**config.mk**
```make
export PLATFORM = asap7
export DESIGN_NAME = add_result_stage
export DESIGN_NICKNAME = d
export VERILOG_FILES = /design/src/rtl/add_result_stage.sv
export SDC_FILE = /design/constraint.sdc
export NUM_CORES = 1
export LEC_CHECK = 0
export BUFFER_PORTS_ARGS = -buffer_cell BUFx2_ASAP7_75t_R
export CAP_MARGIN = 20
export CORE_MARGIN = 2
export CORE_UTILIZATION = 45
export CORNER = TC
export CTS_BUF_LIST = BUFx2_ASAP7_75t_R
export CTS_CLUSTER_DIAMETER = 30
export DETAILED_ROUTE_END_ITERATION = 12
export PLACE_DENSITY = 0.78
export SLEW_MARGIN = 25
export SYNTH_ARGS = -nofsm -noshare
export SYNTH_HDL_FRONTEND = slang
export SYNTH_SLANG_ARGS = --single-unit
```
**constraint.sdc**
```tcl
# times in ps, capacitances in fF
create_clock -name clk_i -period 350 [get_ports clk_i]
set_clock_uncertainty 20 [all_clocks]
set_input_delay 17.5 -clock clk_i [delete_from_list [all_inputs] [get_ports clk_i]]
set_output_delay 17.5 -clock clk_i [all_outputs]
set_load 5 [all_outputs]
```
**src/rtl/add_result_stage.sv**
```systemverilog
// ============================================================================
// Module   : add_result_stage
// Purpose  : 2-entry in-order result FIFO behind an adder, with a zero flag
//            per entry and a saturating count of accepted carry-out results.
// Revision : 1.0  initial release
// ============================================================================
`default_nettype none

module add_result_stage #(
  parameter int N = 4
) (
  input  logic         clk_i,
  input  logic         rst_i,
  input  logic [N:0]   tot_i,
  input  logic         valid_i,
  output logic         ready_o,
  output logic [N-1:0] sum_o,
  output logic         carry_o,
  output logic         zero_o,
  output logic         valid_o,
  input  logic         ready_i,
  input  logic         clr_cnt_i,
  output logic [7:0]   carry_cnt_o
);

  localparam logic [7:0] C_CNT_MAX = 8'hFF;

  logic [N-1:0] r_sum   [2];
  logic         r_carry [2];
  logic         r_zero  [2];
  logic         r_wr_ptr;
  logic         r_rd_ptr;
  logic [1:0]   r_occ;
  logic [7:0]   r_cnt;

  logic         w_push;
  logic         w_pop;

  // Readiness depends only on stored occupancy, so no ready_i -> ready_o path.
  assign ready_o = (r_occ < 2'd2) & ~rst_i;
  assign valid_o = (r_occ != 2'd0);
  assign w_push  = valid_i & ready_o;
  assign w_pop   = valid_o & ready_i;

  assign sum_o       = valid_o ? r_sum[r_rd_ptr]   : '0;
  assign carry_o     = valid_o ? r_carry[r_rd_ptr] : 1'b0;
  assign zero_o      = valid_o ? r_zero[r_rd_ptr]  : 1'b0;
  assign carry_cnt_o = r_cnt;

  always_ff @(posedge clk_i) begin
    if (rst_i) begin
      r_wr_ptr <= 1'b0;
      r_rd_ptr <= 1'b0;
      r_occ    <= 2'd0;
    end else begin
      if (w_push) begin
        r_sum[r_wr_ptr]   <= tot_i[N-1:0];
        r_carry[r_wr_ptr] <= tot_i[N];
        r_zero[r_wr_ptr]  <= (tot_i[N-1:0] == '0);
        r_wr_ptr          <= ~r_wr_ptr;
      end
      if (w_pop) begin
        r_rd_ptr <= ~r_rd_ptr;
      end
      case ({w_push, w_pop})
        2'b10:   r_occ <= r_occ + 2'd1;
        2'b01:   r_occ <= r_occ - 2'd1;
        default: r_occ <= r_occ;
      endcase
    end
  end

  // Clear wins over a same-cycle carry push.
  always_ff @(posedge clk_i) begin
    if (rst_i || clr_cnt_i) begin
      r_cnt <= 8'd0;
    end else if (w_push && tot_i[N] && (r_cnt != C_CNT_MAX)) begin
      r_cnt <= r_cnt + 8'd1;
    end
  end

endmodule

`default_nettype wire

```
# [Yosys cells after proc, flatten, opt, wreduce, memory -nomap -nowiden]
# Memories as Yosys holds them, arrays and structs flattened. A register that Yosys moved wholly into a read port is not among the register bits.
# Cells that the tools add are included.
[totals] memories=3 elab_cells=39 mem_bits_rw=12 out_inout_bits=16 inputBits=10 reg_bits=12
[op_classes] n_lt_le_gt_ge=1 addsub=3 bitwise_logic=6 n_eq_ne=3 n_reduce_logical=6 n_mux=13
[memory_table] memory="r_sum" depth=2 word_bits=4 rd=1 rd_clocked_by_memory_dff=1 write_ports=1 line="28" rtl="logic [N-1:0] r_sum [2];"
[memory_table] memory="r_carry" depth=2 word_bits=1 rd=1 rd_clocked_by_memory_dff=1 write_ports=1 line="29" rtl="logic r_carry [2];"
[memory_table] memory="r_zero" depth=2 word_bits=1 rd=1 rd_clocked_by_memory_dff=1 write_ports=1 line="30" rtl="logic r_zero [2];"
[op_table] cell="2-to-1 mux 1 bit" count=11
[op_table] cell="adder 8 x 1 -> 8 bit (second input constant)" count=1
[op_table] cell="inequality test 8 bit (second input constant)" count=1
[op_table] cell="logical NOT 4 bit" count=1
[op_table] cell="2-to-1 mux 4 bit" count=1
[op_table] cell="case mux 2 bit (2 select lines)" count=1
[op_table] cell="nonzero test 2 bit" count=2
[op_table] cell="AND 1 bit" count=3
[op_table] cell="NOT 1 bit" count=3
[op_table] cell="adder 2 x 1 -> 2 bit (second input constant)" count=1
[op_table] cell="== test 2 x 1 -> 1 bit (second input constant)" count=1
[op_table] cell="== test 2 bit (second input constant)" count=1
[op_table] cell="logical AND 1 bit" count=2
[op_table] cell="< comparator 2 bit (second input constant)" count=1
[op_table] cell="subtractor 2 x 1 -> 2 bit (second input constant)" count=1
[op_table] cell="logical OR 1 bit" count=1

# [Longest topological paths before layout]
# Gate-level depths: netlist (run 1).
[logic_depth] ltp_word=6 mapped_depth=6 ltp_nobuf=4

# [Least setup slack after synthesis (run 1)]
# No wires, ideal clock.
[synth_timing] path_type="register -> register" from="register r_cnt[0], in the netlist carry_cnt_o[0]" to="register r_cnt[4], in the netlist carry_cnt_o[4]" path_slack_ps=110.8 stages_incl_launch_ff=5 setup_ps=20.1 required_time_ps=309.9 arrival_time_ps=199.1 synth_period_minus_slack_ps=239.2 n_path_buf=0 cell_sequence="DFFHQNx1 OR4x1 OR4x1 NAND2x1 OA211x2"
[synth_via] elab_chain_len=2 word_cells_on_any_way=3 cone_classes="1 x add/sub; 1 x eq/ne; 1 x reduce/logical"
[synth_lines] element="start: declaration" line="34" rtl="logic [7:0] r_cnt;"
[synth_lines] element="start signal: assignment" line="78" rtl="r_cnt <= r_cnt + 8'd1;"
[synth_lines] element="parallel branches: the longest is 2 deep, another holds adder 8 x 1 -> 8 bit"
# Parallel ways; which one is timed is not known.
# A chain may end at the register's enable or synchronous reset.

# [Final worst setup path (run 1)]
[layout_timing] from="register r_occ[1]" to="output zero_o"
[layout_via] elab_chain_len=2
[layout_lines] element="start: declaration" line="33" rtl="logic [1:0] r_occ;"
[layout_lines] element="start signal: assignment" line="66" rtl="2'b10: r_occ <= r_occ + 2'd1;"
[layout_lines] element="start signal: assignment" line="67" rtl="2'b01: r_occ <= r_occ - 2'd1;"
[layout_lines] element="start signal: assignment" line="68" rtl="default: r_occ <= r_occ;"
[layout_lines] element="nonzero test 2 bit" line="41" rtl="assign valid_o = (r_occ != 2'd0);"
[layout_lines] element="2-to-1 mux 1 bit" line="47" rtl="assign zero_o = valid_o ? r_zero[r_rd_ptr] : 1'b0;"
[layout_lines] element="end: declaration" line="19" rtl="output logic zero_o,"
# No other way between the ends.

==> results.toml, run 1 <==
[outcome]
status = "complete, no violations"

[clock_network]
cts.path.max_buffers = 2
htree_num_levels = 1
post_cts_resized = 0
tritoncts = "done"
numCtsBuffers = 3
worstSkewPairLatency_ps = 50
clk_pin_slew_ps = 43
cts_post_setup_buffers_inserted = 0
cts-root-buf = "BUFx2"
cts.sinks = 25

[logic_synthesis]
yosysWarningCount = 1
async_flop_share = 0
synth.ff_latch_count = 25
sequential_share_of_the_synthesized_area = 0.415
netlist_top_cells_area = "DFFHQNx1 41%, OA211x2 6.6%, AO21x1 6.0%"
synth.distinct_cells = 26
netlist_area_before_placement_um2 = 17.6
syn-instance-count = 140
synth_area_per_cell_um2 = 0.126
yosysTopAreaCellShare = 0.415
synth_top_cell_by_area = "DFFHQNx1"
synth_nets = 150
ys.flop_type = "DFFHQNx1"

[place]
place_congestion = 0.500
placement.cell_area_um2 = 20.2
dpl.hpwl_um = 259
total_of_buffers_placed_on_input_and_output_ports = 25

[min_path]
min_from = "ready_i"
holdPathStages = 4
holdCritPathClass = "input port to flop"

[cells_and_area]
insertedDiodeCount = 0
finish.instance_area_um2 = 22.8
layout.cells.most_common_list = "60 x BUFx2, 25 x DFFHQNx1, 19 x INVx1, 12 x AO21x1, 11 x NAND2x1"
post_route_cells_drive_above_1_share = 0.459
area_of_the_multi_input_gates_um2 = 8.86
layout_commonest_cell = "BUFx2"
filler_cell_count = 199
areaGrowthSynthToFinish_pct = 29.5
nNetsFinal = 207
final-seq-area_um2 = 7.29

[sta]
period_share = 0.876
setup_total_negative_slack_ps = 0
timing_worst_slew_pin_value_ps = 109
period_needed_ps = 307
relSlewSlack = 0.659
report.final.slew_viol_count = 0
final_hold_vio_count = 0
grt_setup_unrepaired = "no"
timing.fmax_mhz = 3260
total_of_endpoints_with_negative_setup_slack_in_the_final_report = 0

[setup_path]
reg2reg_from = "r_occ[1]$_SDFFE_PP0P_"
cp_slowest_stage_delay_ps = 92
worst_path_max_delay_cell = "DFFHQNx1"
crit_path_start_kind = "flop"
crit_cells = 3
kind_of_cell_adding_the_most_delay_to_the_critical_path = "flip-flops"
crit_arrival_ps = 269
path_max_fanout = 9
cp.buffers_inverters = 1
worst-setup-path-type = "flop to output port"
worstSetupEndpointType = "output port"
critPathLaunch = "r_occ[1]$_SDFFE_PP0P_"
worst_ep_required_time_ps = 313
r2r_cells = 5
critical_path_cell_by_cell = "NAND2x1 -> OA211x2 -> BUFx2"

[global_routing]
grt_pass1_vias = 1365
first_pass_grt_wire_length_um = 592
groute.usage.overall = 0.0441
gr-total-overflow = 0
grt_start_max_net_pins = 15

[pwr]
power.density_cell_area_nw_per_um2 = 8820
power_leakage_nw = 19.3
irDropWorstVdd_mv = 2.37

[detailed_routing]
drt_first_pass_iters = 2
via_cell_ratio = 5.97
m3RoutedLength_um = 187
drt.antenna.violating_nets = 0
wl_m2_um = 137
dr.first_iter.drc_count = 39
route.final.wire_length_um = 363
detailed_route_wire_length_per_cell_um = 1.51
m4_length_um = 23
via_count = 1433
post-route-drc-count = 0

[floorplanning]
total_die_area_um2 = 105
core_area_um2 = 36.6
initial_utilization = 0.481
core.rowCount = 22
chipHeight_um = 10.3
floorplan.io_pins = 26
die_w_um = 10.3

[job]
max_cap_violations = 0
==> cells by family after synthesis <==
group                  synth area share
DFF                               0.415
AOI/OAI and AO/OA                 0.222
and+or+nand+nor                   0.282
buffers and inverters            0.0813
==> registers in the layout, indices dropped and copies added (netlist names), named ones only <==
register / count
carry_cnt_o: 8
r_sum: 8
r_carry: 2
r_occ: 2
r_zero: 2
r_rd_ptr: 1
r_wr_ptr: 1
==> per-layer routing <==
layer,global-route usage,share of wire,vias up
M7,0,0,-
M6,0,0,0
M5,0.0138,0.039,0
M4,0.0158,0.063,21
M3,0.0928,0.52,78
M2,0.0902,0.38,747
M1,-,-,587
==> layout make-up <==
class                   count  area share
clock inverters             1     0.00256
inverters                  20      0.0397
flip-flops and latches     25       0.320
multi-input cells          90       0.389
well taps                  44      0.0563
clock buffers               3     0.00960
repair buffers             57       0.182
==> worst register-to-register path: cells and delay by family (launching register included) <==
family	cells	stage delay [ps]
AO/OA/AOI/OAI	1	27
buffers and inverters	2	54
AND/OR/NAND/NOR	2	82
flip-flops	1	92
==> repair_timing <==
action / 4_1_cts / 5_1_grt
hold buffers: 32 / 0
endpoints found under the hold margin: 21 / 0
endpoints found under the setup margin: 0 / 0
==> synthesized netlist by cell type, drive strengths merged (2+ instances only) <==
library cell / count
INV: 20
OR4: 7
AND3: 6
DFFHQN: 25
OA21: 4
OA211: 10
OAI21: 6
NAND2: 12
NOR2: 10
OR3: 6
BUF: 5
AND2: 9
OR2: 2
AO21: 12
==> where the power goes <==
| group | internal [W] | switching [W] |
|---|---|---|
| combinational | 0.0000311 | 0.0000262 |
| clock | 0.00000970 | 0.0000253 |
| sequential | 0.000101 | 0.00000770 |
==> stage by stage <==
| step | std cells | power (W) | util | hold slack (ps) | setup slack, ps |
|---|---|---|---|---|---|
| global route | 240 | 0.000207 | 0.623 | 1.77 | 35.9 |
| finish | 240 | 0.000201 | 0.623 | 1.09 | 43.2 |
| global placement | 204 | 0.000159 | 0.551 | 13.3 | 94.4 |
| CTS | 240 | 0.000201 | 0.623 | 0.872 | 45.7 |
| floorplan | 140 | 0.000152 | - | -6.03 | 111 |
| detailed placement | 204 | 0.000160 | 0.551 | 15.1 | 85.8 |
==> final timing paths <==
kind	slack (ps)	to
setup / recovery	43	zero_o
hold reg to reg	30	r_zero[1]$_DFFE_PP_
hold / removal	1	flop
setup reg to reg	66	r_sum[1][1]$_DFFE_PP_
Power figures use the tool's default switching activity.
==> run 2, diff against run 1 <==
--- a/config.mk
+++ b/config.mk
@@ -13,7 +13,7 @@
 export CTS_BUF_LIST = BUFx2_ASAP7_75t_R
 export CTS_CLUSTER_DIAMETER = 30
 export DETAILED_ROUTE_END_ITERATION = 12
-export PLACE_DENSITY = 0.78
+export PLACE_DENSITY = 0.68
 export SLEW_MARGIN = 25
 export SYNTH_ARGS = -nofsm -noshare
 export SYNTH_HDL_FRONTEND = slang
==> results.toml, run 2 (synthesized netlist as in run 1, its figures left out) <==
[sta]
final_hold_vio_count = 0
setup_total_negative_slack_ps = 0
timing_worst_slew_pin_value_ps = 111
period_share = 0.861
finalWorstSetupSlack_ps = 48.6
total_of_endpoints_with_negative_setup_slack_in_the_final_report = 0
grt_setup_unrepaired = "no"
period_needed_ps = 301
relSlewSlack = 0.652
report.final.slew_viol_count = 0
timing.fmax_mhz = 3320

[job]
max_cap_violations = 0

[cells_and_area]
area_of_the_multi_input_gates_um2 = 8.86
layout_commonest_cell = "BUFx2"
filler_cell_count = 228
post-route-util = 0.621
areaGrowthSynthToFinish_pct = 29.2
final-seq-area_um2 = 7.29
insertedDiodeCount = 0
layout.cells.most_common_list = "60 x BUFx2, 25 x DFFHQNx1, 19 x INVx1, 12 x AO21x1, 11 x NAND2x1"
nNetsFinal = 206
post_route_cells_drive_above_1_share = 0.456

[pwr]
power.density_cell_area_nw_per_um2 = 8850
p_int_w = 0.000143
switching_share = 0.286
power_frac_seq = 0.540
totalPowerFinal_w = 0.000201
power.switching_w = 0.0000574
p_clk_frac = 0.178
power_leakage_nw = 19.3
p_comb_frac = 0.282
irDropWorstVdd_mv = 2.17

[detailed_routing]
via_cell_ratio = 5.56
via_count = 1330
drt_first_pass_iters = 3
post-route-drc-count = 0
drt.antenna.violating_nets = 0
dr.first_iter.drc_count = 29
detailed_route_wire_length_per_cell_um = 1.46
route.final.wire_length_um = 349

[clock_network]
numCtsBuffers = 3
worstSkewPairLatency_ps = 49
cts.sinks = 25
cts-root-buf = "BUFx2"
tritoncts = "done"
post_cts_resized = 0
cts.path.max_buffers = 2
cts_post_setup_buffers_inserted = 0
htree_num_levels = 1
clk_pin_slew_ps = 40

[global_routing]
grt_start_max_net_pins = 14
grt_util_m4 = 0.0221
grt-busiest-layer = "M2"
groute.usage.overall = 0.0431
grtUsagem3 = 0.0862
first_pass_grt_wire_length_um = 585
groute.layer.m2.usage = 0.0881
gr-total-overflow = 0
grt_pass1_vias = 1362

[setup_path]
worst_ep_required_time_ps = 313
worstSetupEndpointType = "output port"
reg2reg_from = "r_occ[1]$_SDFFE_PP0P_"
critical_path_cell_by_cell = "NAND2x1 -> OA211x2 -> BUFx2"
critPathLaunch = "r_occ[1]$_SDFFE_PP0P_"
ff2ff_setup_slack_ps = 67
path_max_fanout = 9
r2r_cells = 5
worst-setup-path-type = "flop to output port"
crit_path_start_kind = "flop"
worst_path_max_delay_cell = "DFFHQNx1"
critical_path.reg2reg.endpoint = "r_carry[1]$_DFFE_PP_"
crit_arrival_ps = 264
cp_slowest_stage_delay_ps = 92

[floorplanning]
die_w_um = 10.3
initial_utilization = 0.481
core_area_um2 = 36.6
chipHeight_um = 10.3
core.rowCount = 22
floorplan.io_pins = 26
total_die_area_um2 = 105

[min_path]
min_from = "ready_i"
holdCritPathClass = "input port to flop"
holdPathStages = 4

[place]
total_of_buffers_placed_on_input_and_output_ports = 25
dpl.hpwl_um = 252
place_congestion = 0.507
dp_worst_slack_ps = 87.0

[outcome]
status = "complete, no violations"
-- run 2: changes by cell type in the layout (fill, tap and decap cells not counted), sizes merged --
cell / change
INV: -1
-- run 2: repair_timing --
item	4_1_cts	5_1_grt
hold endpoints to repair	21	0
endpoints found under the setup margin	0	0
hold buffers	31	0
-- run 2: worst max path at each step --
stage	endpoint	slack (ps)	depth (start not counted)
after floorplan	carry_cnt_o[4]$_SDFFE_PP0P_	111	4
after global placement	r_carry[1]$_DFFE_PP_	93	4
after detailed placement	r_sum[1][1]$_DFFE_PP_	87	4
after CTS	carry_o	45	3
after global routing	carry_o	35	3
final	carry_o	49	3
-- run 2: power by group through the flow --
stage | Combinational (W) | Clock (W) | Sequential [W]
floorplan | 0.0000411 | 0 | 0.000111
finish | 0.0000566 | 0.0000358 | 0.000108
CTS | 0.0000565 | 0.0000365 | 0.000108
global route | 0.0000593 | 0.0000382 | 0.000109
global placement | 0.0000471 | 0 | 0.000112
detailed placement | 0.0000475 | 0 | 0.000112
-- run 2: layout make-up --
class | count | area share
Clock buffer | 4 | 0.0128
Inverter | 20 | 0.0398
Multi-Input combinational cell | 90 | 0.390
Sequential cell | 25 | 0.321
Tap cell | 44 | 0.0565
Timing Repair Buffer | 56 | 0.180
-- run 2: through the flow --
| stage | hold WS [ps] | std cells | instance area [um2] |
|---|---|---|---|
| 3_5_place_dp | 14.7 | 204 | 20.2 |
| 6_report | 1.61 | 239 | 22.7 |
| 5_1_grt | 2.40 | 239 | 22.7 |
| 2_1_floorplan | -6.03 | 140 | 17.6 |
| 3_3_place_gp | 13.4 | 204 | 20.2 |
| 4_1_cts | 0.244 | 239 | 22.7 |
-- run 2: critical path, delay by kind of cell, from the launching register on --
family	cells	cell delay (ps)
buf+inv	1	28
simple gates	1	42
compound gates	1	51
flops	1	92
-- run 2: layer usage --
metal | vias up | wire, um
M1 | 585 | -
M2 | 675 | 136
M3 | 51 | 165
M4 | 19 | 28
M5 | 0 | 19
M6 | 0 | 0
M7 | - | 0
==> run 3, diff against run 2 <==
--- a/config.mk
+++ b/config.mk
@@ -5,6 +5,7 @@
 export SDC_FILE = /design/constraint.sdc
 export NUM_CORES = 1
 export LEC_CHECK = 0
+export ABC_AREA = 1
 export BUFFER_PORTS_ARGS = -buffer_cell BUFx2_ASAP7_75t_R
 export CAP_MARGIN = 20
 export CORE_MARGIN = 2
==> results.toml, run 3 <==
[floorplanning]
die_w_um = 10.5
chipHeight_um = 10.5
core_area_um2 = 39.9
initial_utilization = 0.474
core.rowCount = 23
total_die_area_um2 = 110
floorplan.io_pins = 26

[place]
dp_worst_slack_ps = 93.9
placement.cell_area_um2 = 21.8
dpl.hpwl_um = 256
place_congestion = 0.512
total_of_buffers_placed_on_input_and_output_ports = 25

[detailed_routing]
via_count = 1366
post-route-drc-count = 0
wl_m2_um = 146
detailed_route_wire_length_per_cell_um = 1.40
dr.first_iter.drc_count = 31
m4_length_um = 28
route.final.wire_length_um = 347
m3RoutedLength_um = 162
drt.antenna.violating_nets = 0
drt_first_pass_iters = 4
via_cell_ratio = 5.51

[setup_path]
worst-setup-path-type = "flop to output port"
critical_path_cell_by_cell = "AND2x2 -> INVx1 -> OA211x2 -> BUFx2"
crit_arrival_ps = 247
worst_ep_required_time_ps = 313
worst_path_max_delay_cell = "DFFHQNx1"
worstSetupEndpointType = "output port"
path_max_fanout = 7
crit_path_start_kind = "flop"
cp_slowest_stage_delay_ps = 74

[logic_synthesis]
yosys.cell_count.top_type = "NAND2x1"
async_flop_share = 0
synth_nets = 157
synth.distinct_cells = 25
synth_top_cell_by_area = "DFFHQNx1"
netlist_area_before_placement_um2 = 18.9
synth.ff_latch_count = 25
syn-instance-count = 147
yosys-top-cells-count = "32 x NAND2x1, 25 x DFFHQNx1, 15 x INVx1"
netlist_top_cells_area = "DFFHQNx1 39%, NAND2x1 15%, OA21x2 6.5%"
yosysWarningCount = 1
sequential_share_of_the_synthesized_area = 0.385
yosysTopAreaCellShare = 0.385
synth_area_per_cell_um2 = 0.129
ys.flop_type = "DFFHQNx1"

[global_routing]
grt_start_max_net_pins = 16
gr-total-overflow = 0
first_pass_grt_wire_length_um = 599
grt-busiest-layer = "M2"
grt_pass1_vias = 1403
grtUsagem3 = 0.0787
groute.layer.m2.usage = 0.0868
groute.usage.overall = 0.0410
grt_util_m4 = 0.0193

[sta]
relSlewSlack = 0.666
timing.fmax_mhz = 3510
timing_worst_slew_pin_value_ps = 107
final_hold_vio_count = 0
hold_slack_ps = 2.35
report.final.slew_viol_count = 0
finalWorstSetupSlack_ps = 65.4
period_share = 0.813
setup_total_negative_slack_ps = 0
grt_setup_unrepaired = "no"
period_needed_ps = 285
total_of_endpoints_with_negative_setup_slack_in_the_final_report = 0

[pwr]
power.density_cell_area_nw_per_um2 = 9020
irDropWorstVdd_mv = 3.26
power_leakage_nw = 20.3

[cells_and_area]
finish.instance_area_um2 = 24.2
layout.cells.most_common_list = "57 x BUFx2, 32 x NAND2x1, 25 x DFFHQNx1, 15 x INVx1, 12 x OA21x2"
nNetsFinal = 213
post-route-util = 0.607
post_route_cells_drive_above_1_share = 0.455
areaGrowthSynthToFinish_pct = 27.9
insertedDiodeCount = 0
layout_commonest_cell = "BUFx2"

[clock_network]
tritoncts = "done"
cts_hold_buffers = 29
cts_post_setup_buffers_inserted = 0
clk_pin_slew_ps = 46
numCtsBuffers = 3
worstSkewPairLatency_ps = 52
post_cts_resized = 0
htree_num_levels = 1
cts-root-buf = "BUFx2"
cts.path.max_buffers = 2
cts.sinks = 25

[min_path]
holdCritPathClass = "input port to flop"

[job]
max_cap_violations = 0

[outcome]
status = "complete, no violations"
## run 3: per-stage QoR
| step | instances | power [W] |
|---|---|---|
| after floorplan | 147 | 0.000164 |
| after global placement | 215 | 0.000175 |
| after detailed placement | 215 | 0.000176 |
| after CTS | 248 | 0.000220 |
| after global routing | 248 | 0.000226 |
| final | 248 | 0.000218 |
## run 3: final cells by class
| class | count | area (um2) |
|---|---|---|
| sequential | 25 | 7.29 |
| multi-input combinational | 98 | 10.3 |
| timing repair buffer | 54 | 3.94 |
| tap | 46 | 1.34 |
| inverter | 21 | 1.05 |
| clock inverter | 1 | 0.0875 |
| clock buffer | 3 | 0.219 |
| fill | 228 | 15.7 |
## run 3: path summary, 6_finish.rpt
| check | start | end | slack (ps) | cells after the start |
|---|---|---|---|---|
| worst max register to register | carry_cnt_o[0]$_SDFFE_PP0P_ | carry_cnt_o[6]$_SDFFE_PP0P_ | 91 | 6 |
| worst max-delay path | r_occ[1]$_SDFFE_PP0P_ | carry_o | 65 | 4 |
| worst min register to register | carry_cnt_o[7]$_SDFFE_PP0P_ | carry_cnt_o[7]$_SDFFE_PP0P_ | 37 | 1 |
| worst min-delay path | rst_i | r_wr_ptr$_SDFFE_PP0P_ | 2 | 5 |
## run 3: logic make-up after synthesis
| kind of cell | count (synthesis) | share of synthesized area |
|---|---|---|
| buffers and inverters | 24 | 0.0716 |
| and+or+nand+nor | 55 | 0.284 |
| DFF | 25 | 0.385 |
| xor gates and xnor gates | 5 | 0.0424 |
| AOI/OAI and AO/OA | 38 | 0.217 |
## run 3: critical path, delay by kind of cell, from the launching register on
kind | cells | cell delay, ps
buffers and inverters | 2 | 48
AOI/OAI and AO/OA | 1 | 43
and+or+nand+nor | 1 | 28
DFF | 1 | 74
## run 3: per-layer routing
metal / part of all wire / vias to the layer above
M6: 0 / 0
M2: 0.42 / 729
M3: 0.47 / 45
M4: 0.081 / 12
M5: 0.029 / 0
M7: 0 / -
M1: - / 580
## run 3: power breakdown
part / internal (W) / switching (W)
registers: 0.000101 / 0.00000984
logic: 0.0000372 / 0.0000327
clock network: 0.0000104 / 0.0000274
total: 0.000148 / 0.0000700
